**config.mk**
```make
export PLATFORM = ihp-sg13g2
export DESIGN_NAME = ov7670_capture_writer
export DESIGN_NICKNAME = d
export VERILOG_FILES = /design/src/rtl/ov7670_capture_writer.sv
export SDC_FILE = /design/constraint.sdc
export NUM_CORES = 1
export LEC_CHECK = 0
export ABC_AREA = 1
export BUFFER_PORTS_ARGS = -buffer_cell sg13g2_buf_2
export CAP_MARGIN = 20
export CORE_ASPECT_RATIO = 2
export CORE_MARGIN = 24
export CORE_UTILIZATION = 30
export CTS_CLUSTER_SIZE = 5
export DETAILED_ROUTE_END_ITERATION = 12
export PLACE_DENSITY = 0.45
export REMOVE_ABC_BUFFERS = 1
export SETUP_SLACK_MARGIN = 0.3
export SYNTH_ARGS = -nofsm -noshare
export SYNTH_HDL_FRONTEND = slang
export SYNTH_SLANG_ARGS = --single-unit
```
**constraint.sdc**
```tcl
create_clock -name CLOCK -period 2 [get_ports CLOCK]
set_input_delay 0.2 -clock CLOCK [delete_from_list [all_inputs] [get_ports CLOCK]]
set_output_delay 0.2 -clock CLOCK [all_outputs]
set_load 0.005 [all_outputs]
```
**src/rtl/ov7670_capture_writer.sv**
```systemverilog
// OV7670 capture write side: RGB565 byte pairs -> RGB332 frame-buffer writes, clipped to the stored window.
// Optional colour-bar source for the written pixels when CAPTURE_TEST_PATTERN_EN is defined (adds TEST_MODE).
module ov7670_capture_writer #(
    parameter int SCREEN_WIDTH  = 176,
    parameter int SCREEN_HEIGHT = 144,
    parameter int ADDR_WIDTH    = 15
) (
    input  logic                  CLOCK,
    input  logic                  RESET,
    input  logic                  VSYNC,
    input  logic                  HREF,
    input  logic [7:0]            CAM_DATA,
`ifdef CAPTURE_TEST_PATTERN_EN
    input  logic                  TEST_MODE,
`endif
    output logic [7:0]            PIXEL_DATA,
    output logic [ADDR_WIDTH-1:0] W_ADDR,
    output logic                  W_EN,
    output logic                  FRAME_DONE
);

    localparam int XW = $clog2(SCREEN_WIDTH + 1);
    localparam int YW = $clog2(SCREEN_HEIGHT + 1);

    localparam logic [XW-1:0] X_LIMIT = XW'(SCREEN_WIDTH);
    localparam logic [YW-1:0] Y_LIMIT = YW'(SCREEN_HEIGHT);

    typedef enum logic [1:0] {
        WAIT_FRAME  = 2'd0,
        FIRST_BYTE  = 2'd1,
        SECOND_BYTE = 2'd2
    } state_t;

    state_t                  state_q, state_d;
    logic [XW-1:0]           x_q, x_d;
    logic [YW-1:0]           y_q, y_d;
    logic [7:0]              hi_q, hi_d;
    logic                    vsync_dly_q, href_dly_q;
    logic [7:0]              pixel_q, pixel_d;
    logic [ADDR_WIDTH-1:0]   addr_q, addr_d;
    logic                    wen_q, wen_d;
    logic                    done_q, done_d;

    logic                    vsync_fall, vsync_rise, href_fall;
    logic                    in_window;
    logic [7:0]              camera_pixel;
    logic [7:0]              write_pixel;
    logic [31:0]             addr_full;

    assign vsync_fall = vsync_dly_q & ~VSYNC;
    assign vsync_rise = ~vsync_dly_q & VSYNC;
    assign href_fall  = href_dly_q & ~HREF;

    // Top bits of each RGB565 field: R = hi[7:5], G = hi[2:0], B = lo[4:3].
    assign camera_pixel = {hi_q[7:5], hi_q[2:0], CAM_DATA[4:3]};
    assign in_window    = (x_q < X_LIMIT) && (y_q < Y_LIMIT);
    assign addr_full    = 32'(y_q) * 32'(SCREEN_WIDTH) + 32'(x_q);

`ifdef CAPTURE_TEST_PATTERN_EN
    localparam logic [XW-1:0] BAR_GREEN_X = XW'(SCREEN_WIDTH / 3);
    localparam logic [XW-1:0] BAR_BLUE_X  = XW'((2 * SCREEN_WIDTH) / 3);

    always_comb begin
        write_pixel = camera_pixel;
        if (TEST_MODE) begin
            if (x_q < BAR_GREEN_X) begin
                write_pixel = 8'b111_000_00;
            end else if (x_q < BAR_BLUE_X) begin
                write_pixel = 8'b000_111_00;
            end else begin
                write_pixel = 8'b000_000_11;
            end
        end
    end
`else
    assign write_pixel = camera_pixel;
`endif

    always_comb begin
        state_d = state_q;
        x_d     = x_q;
        y_d     = y_q;
        hi_d    = hi_q;
        pixel_d = pixel_q;
        addr_d  = addr_q;
        wen_d   = 1'b0;
        done_d  = 1'b0;

        case (state_q)
            WAIT_FRAME: begin
                if (vsync_fall) begin
                    x_d     = '0;
                    y_d     = '0;
                    state_d = FIRST_BYTE;
                end
            end
            default: begin
                // Frame end wins over line end and byte capture in the same cycle.
                if (vsync_rise) begin
                    done_d  = 1'b1;
                    state_d = WAIT_FRAME;
                end else if (href_fall) begin
                    x_d     = '0;
                    if (y_q < Y_LIMIT) begin
                        y_d = y_q + 1'b1;
                    end
                    state_d = FIRST_BYTE;
                end else if (HREF) begin
                    if (state_q == FIRST_BYTE) begin
                        hi_d    = CAM_DATA;
                        state_d = SECOND_BYTE;
                    end else begin
                        state_d = FIRST_BYTE;
                        if (in_window) begin
                            wen_d   = 1'b1;
                            pixel_d = write_pixel;
                            addr_d  = addr_full[ADDR_WIDTH-1:0];
                        end
                        if (x_q < X_LIMIT) begin
                            x_d = x_q + 1'b1;
                        end
                    end
                end
            end
        endcase
    end

    always_ff @(posedge CLOCK) begin
        if (RESET) begin
            state_q     <= WAIT_FRAME;
            x_q         <= '0;
            y_q         <= '0;
            hi_q        <= '0;
            vsync_dly_q <= 1'b1;
            href_dly_q  <= 1'b0;
            pixel_q     <= '0;
            addr_q      <= '0;
            wen_q       <= 1'b0;
            done_q      <= 1'b0;
        end else begin
            state_q     <= state_d;
            x_q         <= x_d;
            y_q         <= y_d;
            hi_q        <= hi_d;
            vsync_dly_q <= VSYNC;
            href_dly_q  <= HREF;
            pixel_q     <= pixel_d;
            addr_q      <= addr_d;
            wen_q       <= wen_d;
            done_q      <= done_d;
        end
    end

    assign PIXEL_DATA = pixel_q;
    assign W_ADDR     = addr_q;
    assign W_EN       = wen_q;
    assign FRAME_DONE = done_q;

endmodule

```
**After elaboration in Yosys (flattened, before gate mapping)**

Cells that the tools add are included.

- Bits in registers: 53
- Output and inout port bits: 25
- Word-level logic and storage cells: 63

- $add $sub $neg: 3
- $mul: 1
- Order comparisons: 2
- Eq/ne operators: 4
- Multiplexer cells: 19
- Bitwise gates (word level): 10
- Reduce and logical (&&, ||, !) cells: 14

Operators with widths:

| operator | count |
|---|---|
| $mux W8 | 11 |
| $add A8 B1 Y8 const B | 2 |
| $lt A8 B8 Y1 const B | 2 |
| $add A15 B8 Y15 | 1 |
| $mux W2 | 6 |
| $mul A8 B4 Y11 const B | 1 |
| $reduce_and A5 Y1 | 2 |
| $not A1 Y1 | 7 |
| $reduce_and A6 Y1 | 1 |
| $reduce_bool A3 Y1 | 2 |
| $reduce_or A6 Y1 | 1 |
| $reduce_and A4 Y1 | 1 |
| $reduce_bool A2 Y1 | 2 |
| $reduce_bool A4 Y1 | 1 |
| $and A1 B1 Y1 | 3 |
| $ne A3 B2 Y1 const B | 1 |
| $eq A2 B1 Y1 const B | 1 |
| $logic_not A2 Y1 | 1 |
| $mux W1 | 2 |
| $ne A2 B1 Y1 const B | 1 |
| $ne A2 B2 Y1 const B | 1 |
| $reduce_and A2 Y1 | 1 |
| $reduce_or A2 Y1 | 1 |
| $logic_and A1 B1 Y1 | 1 |

**Depth between registers and ports, before layout**

Gate-level depths: netlist of run 1.

- Word-level depth: 7
- Mapped depth: 21

**Least setup slack after synthesis of run 1**

Ideal clock, no wire load.

- Path kind: reg2reg
- Start: reg y_q[0]
- End: reg addr_q[13] (netlist: W_ADDR[13])
- Setup time: 0.126 ns
- Arrival: 1.586 ns
- Slack: 0.288 ns
- Cell stages (with the launch flop): 19
- Path through: dfrbpq_1 nand2_2 inv_2 nor2_1 xnor2_1 o21ai_1 xnor2_1 nor2b_1 inv_1 o21ai_1 nand2_2 nor2_2 nand2_2 nor2_2 nand2_2 nor2_1 nor2_1 nand2_1 a21oi_2

- Longest elaborated chain between the ends: 3
- Elaborated cells between the ends (all ways): 5
- Classes of those cells: 1 x add/sub; 1 x mul; 1 x order compare; 2 x reduce/logical

RTL lines:

| item | RTL line | text |
|---|---|---|
| start, declared | 36 | `logic [YW-1:0] y_q, y_d;` |
| start signal, assigned | 143 | `y_q <= y_d;` |
| parallel branches: the longest is 3 deep, another holds $add A15 B8 Y15 | n/a |  |
| end signal, assigned | 148 | `addr_q <= addr_d;` |
| end, declared | 40 | `logic [ADDR_WIDTH-1:0] addr_q, addr_d;` |

Several ways; the timed one is not identified.
A chain may end at the register's enable or synchronous reset.

**Worst setup path after layout of run 1**

- Start: reg y_q[0]
- End: reg addr_q[9] (netlist: W_ADDR[9])

Same word-level chain as after synthesis.

==> results of run 1 <==
-- through the flow --
stage | hold WS, ns | setup TNS [ns] | worst slack, ns | utilization [%]
floorplan | 0.250 | 0 | 0.282 | -
CTS | 0.209 | 0 | 0.238 | 39.4
detailed placement | 0.278 | 0 | 0.0645 | 35.3
global route | 0.212 | -0.0365 | -0.0307 | 40.0
global placement | 0.279 | 0 | 0.0976 | 35.3
finish | 0.222 | 0 | 0.0986 | 40.0
-- layout make-up --
class,count,area share (%)
flip-flops and latches,51,36.9
multi-input cells,252,35.8
repair buffers,127,14.7
tie cells,51,5.44
inverters,45,3.71
clock buffers,9,3.12
clock inverters,5,0.400
-- final timing paths --
path / startpoint / to / slack, ns / cells after the start
worst min-delay path: VSYNC / vsync_dly_q$_SDFF_PP1_ / 0.22 / 3
worst max register to register: y_q[0]$_SDFFE_PP0P_ / W_ADDR[9]$_SDFFE_PP0P_ / 0.1 / 20
worst min register to register: PIXEL_DATA[1]$_SDFFE_PP0P_ / PIXEL_DATA[1]$_SDFFE_PP0P_ / 0.29 / 2
worst max-delay path: y_q[0]$_SDFFE_PP0P_ / W_ADDR[9]$_SDFFE_PP0P_ / 0.1 / 20
-- synth_stat cells, drive strengths merged --
library cell / n
and3: 1
o21ai: 40
dfrbpq: 51
buf: 11
nor3: 17
a21o: 1
xnor2: 26
nand2b: 5
a221oi: 1
nand4: 1
nand3: 10
nand2: 48
nor2: 36
xor2: 7
inv: 45
tiehi: 1
a21oi: 49
and2: 1
nor2b: 9
-- cells by family (layout without fill, tap and decap cells) --
logic type | Yosys count | after routing | share of synthesized area [%]
compound gates | 91 | 91 | 16.1
xor+xnor | 33 | 33 | 9.10
buf+inv | 56 | 186 | 6.93
flops | 51 | 51 | 47.5
other cells | 1 | 51 | 0.138
simple gates | 128 | 128 | 20.3
-- report_power, final --
group,internal [mW],switching (mW)
Clock,0.339,0.262
Combinational,0.159,0.208
Sequential,1.45,0.0206
-- worst min-delay path: stages --
cell and delay [ns]:
sg13g2_buf_2 0.06, sg13g2_inv_1 0.05, sg13g2_nand2_1 0.04
-- per-layer routing --
metal   vias up  part of all wire [%]  GRT usage (%)
Metal1     1514                     -              -
Metal2     1156                    60           14.1
Metal3       75                    35           5.71
Metal4        0                   4.7         0.0695
Metal5        -                     0              0
-- state kept, by name (all words and copies together) (netlist names) --
signal,flops
x_q,8
FRAME_DONE,1
vsync_dly_q,1
hi_q,6
PIXEL_DATA,8
W_ADDR,15
state_q,2
W_EN,1
y_q,8
href_dly_q,1
-- what timing repair did --
action,in CTS,in global routing
setup buffers,58,13
resized for setup,12,6
pin swaps,15,13
setup endpoints to repair,4,11
cloned,0,0
==> results_dict.tcl, run 1 <==
set metrics [dict create \
    final.setup_skew_ns 0.00402 \
    cts.root.buffer_cell "sg13g2_buf_8" \
    worst-path-buf-inv 10 \
    fill_cells 1152 \
    synth.avg_cell_area_sq_um 14.6 \
    number_of_antenna_violations_at_the_first_check_in_global_routing 0 \
    totalPowerFinal_mw 2.44 \
    routed_wl_microns 11000 \
    synth_area_leaders "sg13g2_dfrbpq_1, sg13g2_a21oi_1, sg13g2_xnor2_1, sg13g2_o21ai_1, sg13g2_nand2_1" \
    die-height_microns 235 \
    multi_input_area_sq_mm 0.00243 \
    finalSetupViolations 0 \
    drt_first_iter_violations 243 \
    maxcap_viol_count 0 \
    drc_errors 0 \
    rsz0062_at_grt "yes" \
    synth_warnings 1 \
    design.final.nets 549 \
    floorplan.tapcells 0 \
    crit_type "reg -> reg" \
    timing_max_transition_violations_final 0 \
    holdCritPathClass "in -> reg" \
    cts.clk_slew.worst_paths_ns 0.03 \
    synth_area_sq_mm 0.00526 \
    synth_seq_cells 51 \
    io_buffer_count 36 \
    p_leak_nw 647 \
    final_cell_mix "sg13g2_buf_1, sg13g2_tiehi, sg13g2_dfrbpq_1" \
    critical-path-max-stage-delay_ns 0.21 \
    commonest_non_fill_non_tap_cell_in_the_layout "sg13g2_buf_1" \
    synth_largest_area_cell "sg13g2_dfrbpq_1" \
    tritoncts.num_buffers 9 \
    cts_num_sinks 51 \
    first_pass_grt_wire_length_microns 17000 \
    endpoint_kind "flip-flop" \
    via_count_of_the_first_global_routing_pass 2628 \
    clockBufferDepth 2 \
    count_of_different_cell_masters_after_synthesis 25 \
    clock_tree.htree_level_count 3 \
    overflow 0 \
    wl_metal2_microns 6610 \
    setup.worst_path.start_class "flip-flop" \
    fanout_violations 0 \
    most_frequent_cp_cell "sg13g2_buf_1" \
    worst_margin_slew_ns 0.391 \
    antenna_left 0 \
    cts.hold.buffers_added 0 \
    seq_area_frac_synth_pct 47.5 \
    routed-wl-metal3_microns 3830 \
    boundaryPins 37 \
    worst-endpoint-arrival_ns 1.96 \
    fmaxAchievable_mhz 526 \
    synthDominantCellAreaShare_pct 47.5 \
    global_route.usage.total_pct 4.72 \
    wl_metal4_microns 518 \
    crit_slowest_cell "sg13g2_dfrbpq_2" \
    clock_latency_ns 0.18 \
    critical_path.top_delay_family "buffers and inverters" \
    global_placer_s_final_weighted_congestion 0.506 \
    post_drt_via_cell_ratio 5.08 \
    detailedRoute.firstPassIterationCount 4 \
    outcome "complete, no violations" \
    layoutNonFillerInstCount 540 \
    detail_route.wl_per_cell_microns 20.3 \
    post_dp_cell_area_sq_mm 0.00599 \
    timing.critical_path.fanout_max 5 \
    max_slew_margin_pct 84.4 \
    insertedDiodeCount 0 \
    chipWidth_microns 142 \
    regArea_sq_mm 0.00251 \
    crit_path_cell_trace "nand2_2, buf_1, nand2_2, buf_1, o21ai_1, xnor2_1, a21oi_2, nor2b_1, inv_1, o21ai_1, buf_1, nand2_2, buf_1, buf_1, buf_1, buf_1, buf_1, buf_1, xnor2_1, a21oi_1" \
    starting_density_of_the_core_pct 31.0 \
    syn-instance-count 360 \
    fp.dieArea_sq_mm 0.0333 \
    hold_violations 0 \
    fp.coreArea_sq_mm 0.0170 \
    grt_max_degree 9 \
    fin_area_sq_mm 0.00680 \
    cts_tree "done" \
    vias 2745 \
    peakVddDrop_mv 3.40 \
    dp.cells 455 \
    detail_placement_hpwl_microns 8180 \
    power_density_mw_per_mm2 358 \
    flow.area_growth_from_synthesis_pct 29.2 \
    fp-row-count 48 \
    cp_data_required_time_ns 2.05 \
    fin_crit_ns 1.90 \
    timing.final.crit_share_pct 95.1 \
    drive_above_1_share_pct 15.7 \
]
Power figures use the tool's default switching activity.
==> run 2: changes to the inputs <==
ABC_AREA = unset   (was 1)
PLACE_DENSITY = 0.44   (was 0.45)
==> run 2 against run 1 <==
Largest cell class is now multi-input gates. Sequential share of layout area decreased by 4.2 points. Die area increased by 17%. Cell count increased by 8.9%. Combinational power decreased by 69%. Wire length increased by 19%. Highest routed layer unchanged. Global-route usage about the same. Non-clock buffer count decreased by 5. Clock skew decreased by 0.0011 ns. Register-to-register slack improved by 0.17 ns. Flip-flop and latch count unchanged. Synthesized area increased by 24%.
==> results_dict.tcl, run 2 <==
set metrics [dict create \
    global_placer_s_final_weighted_congestion 0.509 \
    maxcap_viol_count 0 \
    timing.final.crit_share_pct 86.6 \
    overflow 0 \
    insertedDiodeCount 0 \
    fin_tns_setup_ns 0 \
    seq_power_share_pct 66.1 \
    power_frac_clock_pct 28.5 \
    endpoint_kind "flip-flop" \
    first_pass_grt_wire_length_microns 21000 \
    grt_max_degree 9 \
    via_count_of_the_first_global_routing_pass 3301 \
    routed_wl_microns 13100 \
    timing.critical_path.fanout_max 5 \
    crit_type "reg -> reg" \
    detailedRoute.firstPassIterationCount 4 \
    synth_seq_cells 51 \
    clockBufferDepth 2 \
    largest_register_ff_count 15 \
    max_slew_margin_pct 91.4 \
    final_cell_mix "sg13g2_buf_1, sg13g2_buf_2, sg13g2_tiehi, sg13g2_nand2_1, sg13g2_nor2_1" \
    post-synth-top-count-cell "sg13g2_nor2_1" \
    p_int_mw 1.78 \
    fmaxAchievable_mhz 577 \
    layoutNonFillerInstCount 588 \
    p_sw_share_pct 16.2 \
    synth_largest_area_cell "sg13g2_dfrbpq_1" \
    synth.cells.most_frequent "sg13g2_nor2_1, sg13g2_nand2_1, sg13g2_dfrbpq_1" \
    cts_num_sinks 51 \
    timing_max_transition_violations_final 0 \
    antenna_left 0 \
    finalSetupViolations 0 \
    holdCritPathClass "in -> reg" \
    dp.cells 539 \
    die-height_microns 257 \
    synth_area_sq_mm 0.00654 \
    synth.avg_cell_area_sq_um 14.8 \
    combPwrFrac_pct 5.4 \
    groute.layer.metal4.usage_pct 0.105 \
    p_leak_nw 867 \
    fin_area_sq_mm 0.00769 \
    setup.worst_path.start_class "flip-flop" \
    power_density_mw_per_mm2 277 \
    io_buffer_count 36 \
    globalRoute.busiestLayer "Metal2" \
    synth_warnings 1 \
    seq_area_frac_synth_pct 38.2 \
    post_drt_via_cell_ratio 5.59 \
    cts.clk_slew.worst_paths_ns 0.03 \
    flow.area_growth_from_synthesis_pct 17.5 \
    cts.root.buffer_cell "sg13g2_buf_8" \
    hold_violations 0 \
    outcome "complete, no violations" \
    fp.coreArea_sq_mm 0.0213 \
    detail_route.wl_per_cell_microns 22.3 \
    final.setup_skew_ns 0.00296 \
    count_of_different_cell_masters_after_synthesis 38 \
    peakVddDrop_mv 3.37 \
    p_sw_mw 0.346 \
    synth_top_flop_cell "sg13g2_dfrbpq_1" \
    fp-row-count 54 \
    cp_data_required_time_ns 2.04 \
    fin_crit_ns 1.73 \
    synth_area_leaders "sg13g2_dfrbpq_1, sg13g2_nor2_1, sg13g2_nand2_1, sg13g2_a21oi_1, sg13g2_xnor2_1" \
    clock_tree.htree_level_count 3 \
    boundaryPins 37 \
    drt_first_iter_violations 203 \
    global_route.usage.total_pct 4.72 \
    chipWidth_microns 152 \
    vias 3287 \
    starting_density_of_the_core_pct 30.8 \
    tritoncts.num_buffers 9 \
    detail_placement_hpwl_microns 10200 \
    floorplan.tapcells 0 \
    number_of_antenna_violations_at_the_first_check_in_global_routing 0 \
    cts.hold.buffers_added 0 \
    drive_above_1_share_pct 17.2 \
    cts_tree "done" \
    design.final.nets 597 \
    clock_latency_ns 0.18 \
    drc_errors 0 \
    commonest_non_fill_non_tap_cell_in_the_layout "sg13g2_buf_1" \
    metal3_usage_pct 6.37 \
    synthDominantCellAreaShare_pct 38.2 \
    post_dp_cell_area_sq_mm 0.00697 \
    syn-instance-count 441 \
    worst_margin_slew_ns 0.216 \
    gr-usage-metal2_pct 13.3 \
    fanout_violations 0 \
    rsz0062_at_grt "yes" \
    fp.dieArea_sq_mm 0.0392 \
    worst-endpoint-arrival_ns 1.77 \
]
==> run 2: final timing paths <==
kind	slack (ns)	endpoint	depth (start not counted)	start
min	0.20	PIXEL_DATA[1]$_SDFFE_PP0P_	3	CAM_DATA[4]
max	0.27	W_ADDR[14]$_SDFFE_PP0P_	12	y_q[3]$_SDFFE_PP0P_
max reg2reg	0.27	W_ADDR[14]$_SDFFE_PP0P_	12	y_q[3]$_SDFFE_PP0P_
min reg2reg	0.29	PIXEL_DATA[3]$_SDFFE_PP0P_	2	PIXEL_DATA[3]$_SDFFE_PP0P_
==> run 2: per-layer routing <==
metal / routed length, microns / share of wire (%)
Metal2: 7840 / 60
Metal3: 4920 / 38
Metal4: 327 / 2.5
Metal5: 0 / 0
==> run 2: power by group through the flow <==
stage                     combinational (mW)  clock [mW]  sequential, mW
after CTS                              0.112       0.636            1.41
final                                  0.114       0.607            1.41
after floorplan                       0.0611           0            1.42
after detailed placement               0.109           0            1.42
after global placement                 0.109           0            1.42
after global routing                   0.131       0.675            1.41
==> run 2: through the flow <==
| step | worst slack (ns) | power [mW] | utilization (%) | hold slack, ns |
|---|---|---|---|---|
| finish | 0.267 | 2.13 | 36.2 | 0.195 |
| global route | 0.142 | 2.21 | 36.2 | 0.179 |
| CTS | 0.303 | 2.15 | 35.3 | 0.179 |
| detailed placement | 0.109 | 1.53 | 32.8 | 0.283 |
| floorplan | 0.185 | 1.48 | - | 0.253 |
| global placement | 0.160 | 1.53 | 32.8 | 0.279 |
==> run 2: final cells by class <==
cell class	instances	area, sq um
tie	51	370
clock inverter	5	27.2
inverter	8	50.8
timing repair buffer	122	1150
fill	1452	13600
clock buffer	9	212
multi-input combinational	342	3370
sequential	51	2510
==> run 2: cells by family (layout without fill, tap and decap cells) <==
group,Yosys count,count (layout),synth area share [%]
buf+inv,47,144,11.0
simple gates,219,219,29.0
mux,5,5,1.41
xor+xnor,32,32,7.10
other cells,1,51,0.111
flops,51,51,38.2
compound gates,86,86,13.2
==> run 2: repair_timing <==
item                       in CTS  in global routing
resized for setup              33                 14
pin swaps                      13                 19
setup buffers                  21                 14
setup endpoints to repair       8                 11
==> run 2: worst max-delay path, stage by stage (launching register included) <==
cell and delay (ns):
sg13g2_dfrbpq_2 0.23, sg13g2_buf_8 0.10, sg13g2_buf_2 0.07, sg13g2_xnor2_1 0.11, sg13g2_xor2_1 0.14, sg13g2_xnor2_1 0.11, sg13g2_a21o_1 0.14, sg13g2_a22oi_1 0.09
sg13g2_nand2b_2 0.15, sg13g2_xnor2_1 0.14, sg13g2_nand2_2 0.09, sg13g2_nand2b_1 0.09, sg13g2_a221oi_1 0.13
==> run 3: changes to the inputs <==
clock period = 1.9 ns   (was 2 ns; I/O delays follow)
==> run 3 against run 2 <==
First-iteration DRC count fell by 24%. Critical endpoint is now W_ADDR[13]$_SDFFE_PP0P_. Largest power group unchanged. Hold slack got worse by 0.014 ns. Sequential share of layout area rose by 0.22 points. Via count shrank 1.8%. Maximum frequency grew 2.9%. Die area is the same. Cell count down 2.0%. Clock skew rose by 0.0017 ns.
==> results_dict.tcl, run 3 (synthesis results as in run 2) <==
set metrics [dict create \
    floorplan.tapcells 0 \
    chipWidth_microns 152 \
    hold_violations 0 \
    holdCritPathClass "in -> reg" \
    drt_first_iter_violations 155 \
    worstReg2RegEnd "W_ADDR[13]$_SDFFE_PP0P_" \
    worst-endpoint-arrival_ns 1.74 \
    cts.root.buffer_cell "sg13g2_buf_8" \
    number_of_antenna_violations_at_the_first_check_in_global_routing 0 \
    insertedDiodeCount 0 \
    vias 3227 \
    starting_density_of_the_core_pct 30.8 \
    clockBufferDepth 2 \
    overflow 0 \
    rsz0062_at_grt "yes" \
    detail_route.wl_per_cell_microns 22.5 \
    finalSetupViolations 0 \
    clock_latency_ns 0.18 \
    tritoncts.num_buffers 9 \
    fin_crit_ns 1.68 \
    timing.critical_path.fanout_max 8 \
    p_sw_share_pct 16.4 \
    worst_r2r_path_depth 12 \
    grt_max_degree 9 \
    drive_above_1_share_pct 18.1 \
    outcome "complete, no violations" \
    peakVddDrop_mv 3.61 \
    routed_wl_microns 13000 \
    commonest_non_fill_non_tap_cell_in_the_layout "sg13g2_buf_2" \
    fp.coreArea_sq_mm 0.0213 \
    fp-row-count 54 \
    seq_power_share_pct 65.8 \
    power_frac_clock_pct 28.6 \
    p_int_mw 1.88 \
    io_buffer_count 36 \
    timing_max_transition_violations_final 0 \
    ff2ff_setup_slack_ns 0.22 \
    critPathLaunch "y_q[4]$_SDFFE_PP0P_" \
    antenna_left 0 \
    design.final.nets 585 \
    max_slew_margin_pct 90.9 \
    boundaryPins 37 \
    flow.area_growth_from_synthesis_pct 16.7 \
    die-height_microns 257 \
    via_count_of_the_first_global_routing_pass 3132 \
    clock_tree.htree_level_count 3 \
    cts_num_sinks 51 \
    p_leak_nw 873 \
    drc_errors 0 \
    critical_path.reg2reg.startpoint "y_q[4]$_SDFFE_PP0P_" \
    fmaxAchievable_mhz 594 \
    totalPowerFinal_mw 2.25 \
    combPwrFrac_pct 5.6 \
    cts.clk_slew.worst_paths_ns 0.03 \
    global_placer_s_final_weighted_congestion 0.508 \
    fin_ws_ns 0.217 \
    post_drt_via_cell_ratio 5.60 \
    power_density_mw_per_mm2 294 \
    endpoint_kind "flip-flop" \
    setup.worst_path.start_class "flip-flop" \
    p_sw_mw 0.370 \
    fin_tns_setup_ns 0 \
    final_core_util_pct 35.9 \
    crit_type "reg -> reg" \
    global_route.usage.total_pct 4.61 \
    timing.final.crit_share_pct 88.6 \
    final_cell_mix "sg13g2_buf_2, sg13g2_tiehi, sg13g2_nand2_1" \
    largest_register_ff_count 15 \
    detail_placement_hpwl_microns 10500 \
    maxcap_viol_count 0 \
    first_pass_grt_wire_length_microns 20200 \
    fanout_violations 0 \
    pre_cts_slack_ns 0.0762 \
    cts_tree "done" \
    final.setup_skew_ns 0.00466 \
    fp.dieArea_sq_mm 0.0392 \
    detailedRoute.firstPassIterationCount 4 \
    cp_data_required_time_ns 1.96 \
    worst_margin_slew_ns 0.229 \
    worstSetupEndpoint "W_ADDR[13]$_SDFFE_PP0P_" \
]
run 3: cell count changes in the layout (fill, tap and decap cells not counted), sizes merged:
cell | previous run | this run
buf | 131 | 119
run 3: worst min path at each step:
stage | from | to | slack [ns] | depth (start not counted)
CTS | CAM_DATA[5] | hi_q[5]$_SDFFE_PP0P_ | 0.16 | 3
detailed placement | hi_q[0]$_SDFFE_PP0P_ | PIXEL_DATA[2]$_SDFFE_PP0P_ | 0.28 | 2
floorplan | RESET | PIXEL_DATA[0]$_SDFFE_PP0P_ | 0.24 | 1
finish | CAM_DATA[2] | hi_q[2]$_SDFFE_PP0P_ | 0.18 | 3
global route | CAM_DATA[5] | hi_q[5]$_SDFFE_PP0P_ | 0.16 | 3
global placement | hi_q[7]$_SDFFE_PP0P_ | PIXEL_DATA[7]$_SDFFE_PP0P_ | 0.28 | 2
run 3: layout make-up:
class | instances | area [sq um]
fillers | 1445 | 13600
clock inverters | 5 | 27.2
flip-flops and latches | 51 | 2510
inverters | 8 | 49.0
repair buffers | 110 | 1090
tie cells | 51 | 370
clock buffers | 9 | 212
multi-input cells | 342 | 3380
run 3: metrics by stage:
| stage | area, sq um | hold WS, ns | instances |
|---|---|---|---|
| 2_1_floorplan | 6240 | 0.243 | 452 |
| 3_3_place_gp | 7090 | 0.275 | 548 |
| 3_5_place_dp | 7090 | 0.280 | 548 |
| 4_1_cts | 7500 | 0.159 | 571 |
| 5_1_grt | 7640 | 0.157 | 576 |
| 6_report | 7640 | 0.181 | 576 |
run 3: critical path: stages (launching register included):
cell and delay [ns]:
sg13g2_dfrbpq_2 0.24, sg13g2_buf_8 0.10, sg13g2_buf_2 0.09, sg13g2_and2_1 0.07
sg13g2_a21oi_1 0.08, sg13g2_o21ai_1 0.08, sg13g2_or3_1 0.17, sg13g2_a22oi_1 0.13
sg13g2_nand2b_2 0.14, sg13g2_o21ai_1 0.06, sg13g2_or3_2 0.18, sg13g2_or4_1 0.19
sg13g2_nand3_1 0.04
run 3: routing by layer:
layer / up-vias / global-route usage, % / wire [microns]
Metal4: 0 / 0.0466 / 570
Metal2: 1415 / 13.2 / 7510
Metal3: 71 / 6.06 / 4880
Metal1: 1741 / - / -
Metal5: - / 0 / 0
run 3: timing repair:
item | CTS | global route
resized for setup | 21 | 18
setup buffers | 9 | 5
setup endpoints to repair | 19 | 27
hold buffers | 0 | 0
pin swaps | 12 | 15
run 3: power groups by stage:
stage | clock [mW] | sequential (mW) | combinational (mW)
after floorplan | 0 | 1.49 | 0.0643
after global placement | 0 | 1.49 | 0.119
after detailed placement | 0 | 1.49 | 0.119
after CTS | 0.671 | 1.48 | 0.124
after global routing | 0.711 | 1.48 | 0.144
final | 0.643 | 1.48 | 0.127
